`src/rtl/vga_timing_pkg.sv`:
```
// vga_timing_pkg: 1280x1024@60 timing constants, counter/line widths and request FSM encoding.
package vga_timing_pkg;
   localparam int H_ACTIVE   = 1280;
   localparam int H_FP       = 48;
   localparam int H_SYNC     = 112;
   localparam int H_BP       = 248;
   localparam int H_TOTAL    = H_ACTIVE + H_FP + H_SYNC + H_BP;
   localparam int V_ACTIVE   = 1024;
   localparam int V_FP       = 1;
   localparam int V_SYNC     = 3;
   localparam int V_BP       = 38;
   localparam int V_TOTAL    = V_ACTIVE + V_FP + V_SYNC + V_BP;
   localparam int PREFETCH_H = 1280;
   localparam int REQ_HOLD   = 4;
   localparam int CNT_W      = 11;
   localparam int LINE_W     = 13;
   typedef enum logic {REQ_IDLE = 1'b0, REQ_HOLD_ST = 1'b1} req_state_e;
endpackage

```
`src/rtl/vga_timing_gen.sv`:
```
// vga_timing_gen: h/v raster counters with stage-0 sync, active and frame-latch decode.
module vga_timing_gen
   import vga_timing_pkg::*;
#(
   parameter int HACT = H_ACTIVE,
   parameter int HFP  = H_FP,
   parameter int HSW  = H_SYNC,
   parameter int HBP  = H_BP,
   parameter int VACT = V_ACTIVE,
   parameter int VFP  = V_FP,
   parameter int VSW  = V_SYNC,
   parameter int VBP  = V_BP
) (
   input  logic             clock,
   input  logic             iRST,
   output logic [CNT_W-1:0] h_o,
   output logic [CNT_W-1:0] v_o,
   output logic             active_o,
   output logic             hs_o,
   output logic             vs_o,
   output logic             frame_latch_o
);
   localparam int HT = HACT + HFP + HSW + HBP;
   localparam int VT = VACT + VFP + VSW + VBP;
   logic [CNT_W-1:0] h_q, h_d, v_q, v_d;
   always_comb begin
      h_d = (h_q == CNT_W'(HT - 1)) ? '0 : h_q + 1'b1;
      v_d = (h_q != CNT_W'(HT - 1)) ? v_q : (v_q == CNT_W'(VT - 1)) ? '0 : v_q + 1'b1;
   end
   always_ff @(posedge clock or posedge iRST)
      if (iRST) begin
         h_q <= '0;
         v_q <= '0;
      end else begin
         h_q <= h_d;
         v_q <= v_d;
      end
   assign h_o           = h_q;
   assign v_o           = v_q;
   assign active_o      = (h_q < CNT_W'(HACT)) && (v_q < CNT_W'(VACT));
   assign hs_o          = (h_q >= CNT_W'(HACT + HFP)) && (h_q < CNT_W'(HACT + HFP + HSW));
   assign vs_o          = (v_q >= CNT_W'(VACT + VFP)) && (v_q < CNT_W'(VACT + VFP + VSW));
   assign frame_latch_o = (v_q == CNT_W'(VT - 1)) && (h_q == '0);
endmodule

```
`src/rtl/vga_fifo_to_pixel.sv`:
```
// vga_fifo_to_pixel: pops the VGA line FIFO per active pixel, drives grey RGB/sync/blank, requests lines.
// Optional grey h^v test pattern when VGA_TEST_PATTERN_EN is defined.
module vga_fifo_to_pixel
   import vga_timing_pkg::*;
#(
   parameter int HACT = H_ACTIVE,
   parameter int HFP  = H_FP,
   parameter int HSW  = H_SYNC,
   parameter int HBP  = H_BP,
   parameter int VACT = V_ACTIVE,
   parameter int VFP  = V_FP,
   parameter int VSW  = V_SYNC,
   parameter int VBP  = V_BP,
   parameter int PREF = PREFETCH_H,
   parameter int HOLD = REQ_HOLD
) (
   input  logic              clock,
   input  logic              iRST,
   output logic [LINE_W-1:0] oVGA_LINE_TO_LOAD,
   output logic              oVGA_LOAD_TO_FIFO_REQ,
   output logic              oFRAME_LATCH,
   output logic              oFIFO_RDREQ,
   input  logic              iFIFO_EMPTY,
   input  logic [7:0]        iFIFO_Q,
`ifdef VGA_TEST_PATTERN_EN
   input  logic              iTEST_PATTERN,
`endif
   output logic [7:0]        oVGA_R,
   output logic [7:0]        oVGA_G,
   output logic [7:0]        oVGA_B,
   output logic              oVGA_HS,
   output logic              oVGA_VS,
   output logic              oVGA_BLANK_N,
   output logic              oUNDERFLOW,
   input  logic              iCLR_STATUS
);
   localparam int VT = VACT + VFP + VSW + VBP;
   localparam int HW = $clog2(HOLD + 1);
   logic [CNT_W-1:0]  h, v;
   logic              act0, hs0, vs0, tp0, rdreq, trig;
   logic              taken_q, hs1_q, vs1_q, act1_q, hs2_q, vs2_q, blank_q, und_q, und_d;
   logic [7:0]        pix_q, pix_d;
   req_state_e        state_q, state_d;
   logic [HW-1:0]     cnt_q, cnt_d;
   logic [LINE_W-1:0] line_q, line_d;

   vga_timing_gen #(
      .HACT(HACT), .HFP(HFP), .HSW(HSW), .HBP(HBP),
      .VACT(VACT), .VFP(VFP), .VSW(VSW), .VBP(VBP)
   ) u_timing (
      .clock(clock), .iRST(iRST), .h_o(h), .v_o(v), .active_o(act0),
      .hs_o(hs0), .vs_o(vs0), .frame_latch_o(oFRAME_LATCH)
   );

   // Reset leaves the counters at an active pixel, so the pop must be masked explicitly.
   assign rdreq = !iRST && act0 && !iFIFO_EMPTY && !tp0;
   assign und_d = (act0 && iFIFO_EMPTY && !tp0) || (und_q && !iCLR_STATUS);

`ifdef VGA_TEST_PATTERN_EN
   logic       tp1_q;
   logic [7:0] pat1_q;
   always_ff @(posedge clock or posedge iRST)
      if (iRST) begin
         tp1_q  <= 1'b0;
         pat1_q <= '0;
      end else begin
         tp1_q  <= iTEST_PATTERN;
         pat1_q <= act0 ? (h[7:0] ^ v[7:0]) : 8'h00;
      end
   assign tp0   = iTEST_PATTERN;
   assign pix_d = tp1_q ? pat1_q : taken_q ? iFIFO_Q : 8'h00;
`else
   assign tp0   = 1'b0;
   assign pix_d = taken_q ? iFIFO_Q : 8'h00;
`endif

   always_ff @(posedge clock or posedge iRST)
      if (iRST) begin
         taken_q <= 1'b0;
         hs1_q   <= 1'b0;
         vs1_q   <= 1'b0;
         act1_q  <= 1'b0;
         pix_q   <= '0;
         hs2_q   <= 1'b0;
         vs2_q   <= 1'b0;
         blank_q <= 1'b0;
         und_q   <= 1'b0;
         state_q <= REQ_IDLE;
         cnt_q   <= '0;
         line_q  <= '0;
      end else begin
         taken_q <= rdreq;
         hs1_q   <= hs0;
         vs1_q   <= vs0;
         act1_q  <= act0;
         pix_q   <= pix_d;
         hs2_q   <= hs1_q;
         vs2_q   <= vs1_q;
         blank_q <= act1_q;
         und_q   <= und_d;
         state_q <= state_d;
         cnt_q   <= cnt_d;
         line_q  <= line_d;
      end

   // Request the line after the current one; the last blanking line fetches line 0 of the next frame.
   assign trig = (state_q == REQ_IDLE) && (h == CNT_W'(PREF)) &&
                 ((v < CNT_W'(VACT - 1)) || (v == CNT_W'(VT - 1)));

   always_comb begin
      state_d = state_q;
      cnt_d   = cnt_q;
      line_d  = line_q;
      if (trig) begin
         state_d = REQ_HOLD_ST;
         cnt_d   = HW'(HOLD - 1);
         line_d  = (v == CNT_W'(VT - 1)) ? '0 : LINE_W'(v) + 1'b1;
      end else if (state_q == REQ_HOLD_ST) begin
         cnt_d   = cnt_q - 1'b1;
         state_d = (cnt_q == '0) ? REQ_IDLE : REQ_HOLD_ST;
      end
   end

   assign oFIFO_RDREQ           = rdreq;
   assign oVGA_LINE_TO_LOAD     = line_q;
   assign oVGA_LOAD_TO_FIFO_REQ = (state_q == REQ_HOLD_ST);
   assign oVGA_R                = pix_q;
   assign oVGA_G                = pix_q;
   assign oVGA_B                = pix_q;
   assign oVGA_HS               = hs2_q;
   assign oVGA_VS               = vs2_q;
   assign oVGA_BLANK_N          = blank_q;
   assign oUNDERFLOW            = und_q;
endmodule

```
`config.mk`:
```
export PLATFORM = ihp-sg13g2
export DESIGN_NAME = vga_fifo_to_pixel
export DESIGN_NICKNAME = d
export VERILOG_FILES = /design/src/rtl/vga_timing_pkg.sv /design/src/rtl/vga_timing_gen.sv /design/src/rtl/vga_fifo_to_pixel.sv
export SDC_FILE = /design/constraint.sdc
export NUM_CORES = 1
export LEC_CHECK = 0
export BUFFER_PORTS_ARGS = -buffer_cell sg13g2_buf_2
export CAP_MARGIN = 20
export CORE_MARGIN = 24
export CORE_UTILIZATION = 40
export CTS_CLUSTER_SIZE = 4
export DETAILED_ROUTE_END_ITERATION = 10
export PLACE_DENSITY = 0.61
export SLEW_MARGIN = 20
export SYNTH_ARGS = -nofsm -noshare
export SYNTH_HDL_FRONTEND = slang
export SYNTH_HIERARCHICAL = 1
export SYNTH_SLANG_ARGS = --single-unit
export TNS_END_PERCENT = 1
```
`constraint.sdc`:
```
create_clock -name clock -period 1.9 [get_ports clock]
set_clock_uncertainty 0.2 [all_clocks]
set_input_delay 0.095 -clock clock [delete_from_list [all_inputs] [get_ports clock]]
set_output_delay 0.095 -clock clock [all_outputs]
set_load 0.005 [all_outputs]
```
==> After elaboration in Yosys (flattened, before gate mapping) <==
Index checks and enable logic that the tools add are counted.
{ "word_totals": {"ff_bits": 55, "output_inout_bits": 44, "in_bits": 12, "word_cells": 57} }
{ "classes": {"n_bitwise": 1, "order_cmp": 7, "n_eq_ne": 4, "n_reduce_logical": 18, "muxes": 9, "n_addsub": 4} }
{ "ops": {"columns": ["op", "count"], "rows": [
  ["less-than comparator 11 bit (second input constant)", 4],
  ["== test 11 bit (second input constant)", 3],
  ["adder 11 x 1 -> 11 bit (second input constant)", 2],
  [">= comparator 11 bit (second input constant)", 2],
  ["2-to-1 mux 11 bit", 2],
  ["adder 11 x 1 -> 12 bit (second input constant)", 1],
  ["2-to-1 mux 12 bit", 1],
  ["logical NOT 11 bit", 1],
  ["less-than comparator 11 x 10 -> 1 bit (second input constant)", 1],
  ["inequality test 11 bit (second input constant)", 1],
  ["logical AND 1 bit", 10],
  ["2-to-1 mux 8 bit", 1],
  ["2-to-1 mux 3 bit", 2],
  ["logical NOT 1 bit", 3],
  ["logical NOT 3 bit", 1],
  ["2-to-1 mux 1 bit", 3],
  ["subtractor 3 x 1 -> 3 bit (second input constant)", 1],
  ["logical OR 1 bit", 2],
  ["nonzero test 2 bit", 1],
  ["inverter 1 bit", 1]
]} }

==> Longest topological paths before layout <==
Gate-level depths: netlist of the first run.
{ "logic_depth": {"word_depth": 4, "mapped_depth": 7, "ltp_nobuf": 5} }

==> By module <==
The synthesis of the first run kept the hierarchy.
{ "modules_own_cells": {"columns": ["module", "area_each_um2", "seq_area_each_um2", "cells_per_inst", "instances"], "rows": [
  ["vga_fifo_to_pixel", 2618.1, 1567.6, 131, 1],
  ["vga_timing_gen", 2068.4, 1077.8, 113, 1]
]} }

==> Worst setup path after synthesis of the first run <==
Ideal clock, no wire load.
{ "synth_timing": {"path_kind": "reg-to-reg", "startpoint": "register u_timing.v_q[1], in the netlist u_timing/v_o[1]", "endpoint": "register line_q[6], in the netlist oVGA_LINE_TO_LOAD[6]", "path_buffers": 2, "required_ps": 1578, "slack_ps": 391, "period_less_slack_ps": 1509, "setup_time_ps": 122, "arrival_time_ps": 1188, "path_stages_with_launch": 8, "cell_sequence": "dfrbpq_1 -> nand4_1 -> nor3_2 -> or2_1 -> a21o_1 -> buf_8 -> buf_16 -> mux2_1"} }
{ "synth_between": {"elab_chain_cells": 3, "word_cells_on_any_way": 6, "cone_classes": "add/sub: 1; order compare: 1; eq/ne: 1; mux: 1; reduce/logical: 2"} }
{ "synth_lines": {"columns": ["item", "line", "text"], "rows": [
  ["from (decl)", "vga_timing_gen.sv:25", "logic [CNT_W-1:0] h_q, h_d, v_q, v_d;"],
  ["from (signal assigned)", "vga_timing_gen.sv:36", "v_q <= v_d;"],
  ["less-than comparator 11 x 10 -> 1 bit / == test 11 bit (equally long branches)", "vga_fifo_to_pixel.sv:108, vga_fifo_to_pixel.sv:117", null],
  ["logical OR 1 bit", "vga_fifo_to_pixel.sv:108", "((v < CNT_W'(VACT - 1)) || (v == CNT_W'(VT - 1)));"],
  ["logical AND 1 bit", "vga_fifo_to_pixel.sv:107", "assign trig = (state_q == REQ_IDLE) && (h == CNT_W'(PREF)) &&"],
  ["to (signal assigned)", "vga_fifo_to_pixel.sv:103", "line_q <= line_d;"],
  ["to (decl)", "vga_fifo_to_pixel.sv:45", "logic [LINE_W-1:0] line_q, line_d;"]
]} }
Several ways; a longest one is shown, not always the timed one.
A chain may end at the register's enable or synchronous reset.

==> Worst setup path after layout of the first run <==
{ "layout_timing": {"startpoint": "register u_timing.v_q[3], in the netlist u_timing/v_o[3]", "endpoint": "register line_q[3], in the netlist oVGA_LINE_TO_LOAD[3]"} }
The elaborated chain is that of the path after synthesis.

==> flow_summary.yaml, run 1 <==
layout:
  final_area_um2: 5430
  antenna_cells: 0
  nNetsFinal: 329
  area_growth_pct: 15.8
  fillCellCount: 620
  layout-drive-gt1-share: 0.246
outcome:
  violations: "negative hold slack"
  status: "complete, but fails checks"
die:
  die_h_um: 156
  start_util: 0.425
  design.core.area_um2: 11000
  num_rows: 27
  nWellTaps: 0
  dieArea_um2: 24400
  die_w_um: 156
  ioPinCount: 56
sta:
  max_clock_freq_ghz: 0.586
  hold_viol: 1
  fin_hold_ws_ps: -0.815
  finalCriticalPeriod_ps: 1710
  worstMarginPinSlew_ps: 389
  slew_violations: 0
  fin_crit_sh: 0.898
  rsz0062_at_grt: "no"
  setup_tns_ps: 0
  fanout_violations: 0
  setup_viol: 0
  timing.slew.headroom: 0.845
min_path:
  hp-class: "flip-flop to flip-flop"
power_and_ir_drop:
  finalPower_mw: 2.00
  irDropWorstVdd_mv: 4.95
  p_per_area_nw_per_um2: 369
  p_leak_nw: 382
job:
  max_cap_violations: 0
grt:
  grt_pass1_vias: 1993
  gr-total-overflow: 0
  grt_usage: 0.0478
  grt_max_degree: 9
  grt_pass1_wl_um: 13000
  antenna_found_initial: 0
setup_path:
  cp_cell_sequence: "nand4_1 > nor3_2 > or2_1 > a21o_1 > buf_1 > a21o_1"
  path_buf_inv: 1
  cpLargestDelayFamily: "simple AND/OR/NAND/NOR gates"
  worstPathArrival_ps: 1620
  slowest_stage: "dfrbpq_1"
  crit_top_cell: "a21o_1"
  worst_ep_required_time_ps: 1820
  start_kind: "flip-flop"
  worstPathMaxFanout: 8
  crit_type: "flip-flop to flip-flop"
  slowest_delay_ps: 280
  endpoint_kind: "flip-flop"
synthesis:
  synth_area_um2: 4690
  syn-num-nets: 256
  syn_avg_cell_area_um2: 19.2
  synth_top_area_frac: 0.564
  synth_seq_cells: 54
  yosysWarningCount: 4
  synth_ff_type: "dfrbpq_1"
  synth_area_leaders: "dfrbpq_1 (56%), xnor2_1 (4.3%), xor2_1 (4.0%)"
  synthCells: 244
  synth_top_area_cell: "dfrbpq_1"
  synth_cell_types: 35
  ys_seq_area_frac: 0.564
clock_network:
  clk_path_buf_depth: 2
  tritoncts: "built"
  cts_setup_buffers: 0
  path_clk_slew_ps: 50
  root_buffer: "buf_4"
  htreeDepth: 3
  clkSinkCount: 54
  numCtsBuffers: 9
  clkLatencyLatePin_ps: 230
place:
  gp_congestion: 0.601
  io_buffers: 54
  dp_hpwl_um: 6200
  place_area_um2: 5070
detailed_routing:
  drcViolationCount: 0
  ant_nets: 0
  drtIter0Drc: 101
  viasPerCell: 5.85
  vias: 1856
  wl_per_cell_um: 26.0
  firstDrtPassIters: 4
  wirelength_um: 8250
-- metal layers --
metal   track usage  vias up  wire length [µm]
Metal4            0        0                86
Metal3       0.0789       20              4110
Metal1            -     1003                 -
Metal5            0        -                 0
Metal2        0.116      833              4050
-- per-stage QoR --
step | worst slack (ps) | instances | util
3_3_place_gp | 252 | 293 | 0.460
4_1_cts | 175 | 317 | 0.493
2_1_floorplan | 391 | 244 | -
3_5_place_dp | 198 | 293 | 0.460
5_1_grt | 61.8 | 317 | 0.493
6_report | 194 | 317 | 0.493
-- sequential cells by signal, indices dropped and copies added, names as in the netlist --
register               count
vs1_q                      1
hs1_q                      1
act1_q                     1
oVGA_HS                    1
u_timing/v_o              11
oVGA_LOAD_TO_FIFO_REQ      1
taken_q                    1
oVGA_LINE_TO_LOAD         12
oUNDERFLOW                 1
oVGA_B                     8
u_timing/h_o              11
oVGA_BLANK_N               1
oVGA_VS                    1
cnt_q                      3
-- Yosys cell counts, types with 2 or more instances --
library cell / instances
nor3_1: 6
nand3b_1: 2
and2_1: 15
nand2_1: 13
xor2_1: 13
nor3_2: 4
buf_1: 17
nor4_1: 4
and3_1: 2
buf_4: 2
dfrbpq_1: 54
a21o_1: 4
xnor2_1: 14
nor4_2: 2
nand3_1: 11
inv_1: 13
a21oi_1: 4
nand4_1: 10
nor2b_1: 4
o21ai_1: 11
or3_1: 6
nor2_1: 11
or2_1: 4
mux2_2: 5
a221oi_1: 2
and4_1: 2
-- path summary, 6_finish.rpt --
| kind | startpoint | endpoint | slack (ps) | cells after the start |
|---|---|---|---|---|
| worst max register to register | u_timing/v_o[3]$_DFFE_PP0N_ | oVGA_LINE_TO_LOAD[3]$_DFFE_PP0P_ | 190 | 6 |
| worst max-delay path | u_timing/v_o[3]$_DFFE_PP0N_ | oVGA_LINE_TO_LOAD[3]$_DFFE_PP0P_ | 190 | 6 |
| worst min register to register | act1_q$_DFF_PP0_ | oVGA_BLANK_N$_DFF_PP0_ | -0.8 | 0 |
| max in group asynchronous | iRST | oVGA_LINE_TO_LOAD[4]$_DFFE_PP0P_ | 700 | 5 |
| min in group asynchronous | iRST | hs1_q$_DFF_PP0_ | 360 | 3 |
| worst min-delay path | act1_q$_DFF_PP0_ | oVGA_BLANK_N$_DFF_PP0_ | -0.8 | 0 |
-- layout by cell type (no fill, tap or decap), types with 2 or more instances in the layout --
| cell | n |
|---|---|
| o21ai_1 | 11 |
| mux2_2 | 5 |
| and4_1 | 2 |
| nand2_1 | 13 |
| buf_1 | 14 |
| a21o_1 | 4 |
| nor3_1 | 6 |
| or2_1 | 4 |
| and2_1 | 15 |
| inv_1 | 15 |
| xor2_1 | 13 |
| and3_1 | 2 |
| nor3_2 | 4 |
| a21oi_1 | 4 |
| or3_1 | 6 |
| nor2b_1 | 4 |
| nor4_2 | 2 |
| nand3b_1 | 2 |
| nand3_1 | 11 |
| a221oi_1 | 2 |
| buf_4 | 9 |
| nor4_1 | 4 |
| buf_2 | 56 |
| nand4_1 | 10 |
| dlygate4sd3_1 | 13 |
| nor2_1 | 11 |
| dfrbpq_1 | 54 |
| xnor2_1 | 14 |
-- power breakdown --
group	internal (mW)	switching [mW]
Sequential	1.52	0.00450
Combinational	0.0340	0.0276
Clock	0.178	0.234
Total	1.74	0.266
-- timing repair --
action | CTS | global route
hold endpoints to repair | 15 | 0
hold buffers | 13 | 0
resized for setup | 0 | 0
-- final cells by class --
| cell class | count | area, µm² | share of cell area |
|---|---|---|---|
| tie | 1 | 7.26 | 0.00134 |
| clock buffer | 9 | 131 | 0.0241 |
| multi-input combinational | 155 | 1740 | 0.321 |
| clock inverter | 2 | 10.9 | 0.00201 |
| timing repair buffer | 83 | 822 | 0.151 |
| inverter | 13 | 70.8 | 0.0130 |
| sequential | 54 | 2650 | 0.487 |
-- kinds of logic after synthesis --
kind of cell           after synthesis  synth area share
AO/OA/AOI/OAI                       22            0.0484
AND/OR/NAND/NOR                    100             0.214
XOR/XNOR                            27            0.0836
other                                1           0.00155
buffers and inverters               34            0.0623
multiplexers                         6            0.0252
flip-flops                          54             0.564
No activity file was read; power rests on OpenSTA's default activity.
==> run 2, diff against run 1 <==
- ABC_AREA: unset -> 1
==> run 2 against run 1 <==
Compared with the run above:
- the flow still finishes with violations (negative hold slack)
- hold slack improved by 0.71 ps
- die area rose by 1.5%
- maximum frequency is 0.33% lower
- largest cell class unchanged
- design area is 3.4% higher
- via count is 9.8% higher
- synthesized area grew 2.1%
- sequential cell count unchanged
==> flow_summary.yaml, run 2 <==
place:
  dp_hpwl_um: 6340
  placed_cells: 345
  place_area_um2: 5210
  gp_congestion: 0.537
  pre_cts_ws_ps: 165
  io_buffers: 54
die:
  die_w_um: 157
  design.core.area_um2: 11500
  dieArea_um2: 24800
  ioPinCount: 56
  nWellTaps: 0
  start_util: 0.415
  die_h_um: 157
  num_rows: 28
power_and_ir_drop:
  p_leak_nw: 398
  p_per_area_nw_per_um2: 357
  finalPower_mw: 2.01
  irDropWorstVdd_mv: 4.08
outcome:
  status: "complete, but fails checks"
  violations: "negative hold slack"
layout:
  fillCellCount: 672
  final_cell_mix: "dfrbpq_1 (54), buf_2 (54), inv_1 (52)"
  antenna_cells: 0
  nNetsFinal: 386
  largest_reg_flops: 12
  final_util: 0.487
  layout-drive-gt1-share: 0.238
  final_area_um2: 5620
  area_growth_pct: 17.3
  final-instance-count-excl-fill: 374
detailed_routing:
  vias: 2038
  viasPerCell: 5.45
  drcViolationCount: 0
  drtIter0Drc: 112
  ant_nets: 0
  wl_per_cell_um: 22.4
  wirelength_um: 8370
  firstDrtPassIters: 4
sta:
  rsz0062_at_grt: "no"
  setup_viol: 0
  hold_viol: 1
  fin_crit_sh: 0.901
  finalCriticalPeriod_ps: 1710
  worstMarginPinSlew_ps: 249
  setup_tns_ps: 0
  max_clock_freq_ghz: 0.584
  setup_ws_ps: 189
  fanout_violations: 0
  slew_violations: 0
  timing.slew.headroom: 0.901
  fin_hold_ws_ps: -0.105
setup_path:
  crit_type: "flip-flop to flip-flop"
  endpoint_kind: "flip-flop"
  crit_top_cell: "nand3_1"
  slowest_stage: "dfrbpq_1"
  worst_ep_required_time_ps: 1820
  cp_cell_sequence: "inv_1 > nor3_2 > nand3_1 > nor3_2 > nand3_1 > nand2_1 > nand2_2 > buf_1 > nand3_1 > nand2_1"
  slowest_delay_ps: 260
  start_kind: "flip-flop"
  ff2ff_path_depth: 10
  worstPathMaxFanout: 7
  worstPathArrival_ps: 1630
min_path:
  whs_path_depth: 0
  hp-class: "flip-flop to flip-flop"
clock_network:
  path_clk_slew_ps: 50
  htreeDepth: 3
  clk_path_buf_depth: 2
  numCtsBuffers: 9
  clkLatencyLatePin_ps: 240
  clkSinkCount: 54
  root_buffer: "buf_4"
  tritoncts: "built"
grt:
  grt_usage: 0.0484
  grt_max_degree: 9
  grt_pass1_wl_um: 13300
  antenna_found_initial: 0
  grt_pass1_vias: 2164
  gr-total-overflow: 0
synthesis:
  ys_seq_area_frac: 0.553
  synthCells: 300
  syn_avg_cell_area_um2: 16.0
  syn-num-nets: 312
  synth_area_leaders: "dfrbpq_1 (55%), nand2_1 (7.3%), inv_1 (5.7%)"
  synth_top_area_frac: 0.553
  synth.most_common_cell: "dfrbpq_1"
  yosysWarningCount: 4
  synth_seq_cells: 54
  synth_cell_types: 28
  synth_top_area_cell: "dfrbpq_1"
  synth_ff_type: "dfrbpq_1"
  yosys-top-cells-count: "dfrbpq_1 (54), inv_1 (50), nand2_1 (48)"
  synth_area_um2: 4790
job:
  max_cap_violations: 0
-- run 2: cell types whose count changed in the layout (fill, tap and decap cells not counted), moves of 6 or more --
cell	previous run	this run
a21oi_1	4	10
and2_1	15	2
inv_1	15	52
nand2_1	13	48
nand2_2	0	10
nand3_1	11	24
or3_1	6	0
xor2_1	13	1
-- run 2: worst paths after layout --
path	slack [ps]	end	from
worst min register to register	-0.1	oVGA_HS$_DFF_PP0_	hs1_q$_DFF_PP0_
worst min-delay path	-0.1	oVGA_HS$_DFF_PP0_	hs1_q$_DFF_PP0_
worst max-delay path	190	oVGA_LINE_TO_LOAD[1]$_DFFE_PP0P_	u_timing/v_o[2]$_DFFE_PP0N_
min in group asynchronous	380	oVGA_LINE_TO_LOAD[3]$_DFFE_PP0P_	iRST
worst max register to register	190	oVGA_LINE_TO_LOAD[1]$_DFFE_PP0P_	u_timing/v_o[2]$_DFFE_PP0N_
max in group asynchronous	790	u_timing/h_o[4]$_DFF_PP0_	iRST
-- run 2: final cells by class --
class | count | area (µm²) | area share
inverter | 52 | 287 | 0.0511
sequential | 54 | 2650 | 0.471
multi-input combinational | 173 | 1680 | 0.300
clock buffer | 9 | 131 | 0.0233
clock inverter | 2 | 10.9 | 0.00194
tie | 1 | 7.26 | 0.00129
timing repair buffer | 83 | 851 | 0.152
-- run 2: routing by layer --
metal / GRT usage / vias up / wire [µm]
Metal1: - / 1123 / -
Metal2: 0.117 / 899 / 4300
Metal3: 0.0808 / 16 / 3990
Metal4: 0 / 0 / 76
Metal5: 0 / - / 0
-- run 2: what timing repair did --
item / CTS / global route
endpoints found under the setup margin: 0 / 4
resized for setup: 0 / 0
setup buffers: 0 / 5
hold endpoints to repair: 10 / 1
hold buffers: 12 / 1
-- run 2: critical path, delay by kind of cell (launching register included) --
| kind | cells | cell delay, ps |
|---|---|---|
| simple gates | 8 | 920 |
| buf+inv | 2 | 220 |
| flops | 1 | 260 |
-- run 2: logic make-up (layout without fill, tap and decap cells) --
family                 count (synthesis)  after routing  share of synthesized area
XOR/XNOR                              18             18                     0.0546
buffers and inverters                 72            146                     0.0940
AND/OR/NAND/NOR                      137            137                      0.262
other                                  1              1                    0.00152
AO/OA/AOI/OAI                         18             18                     0.0353
flip-flops                            54             54                      0.553
-- run 2: power by group --
group,internal [mW],switching [mW]
logic,0.0348,0.0299
clock network,0.178,0.234
registers,1.52,0.00441
total,1.74,0.268
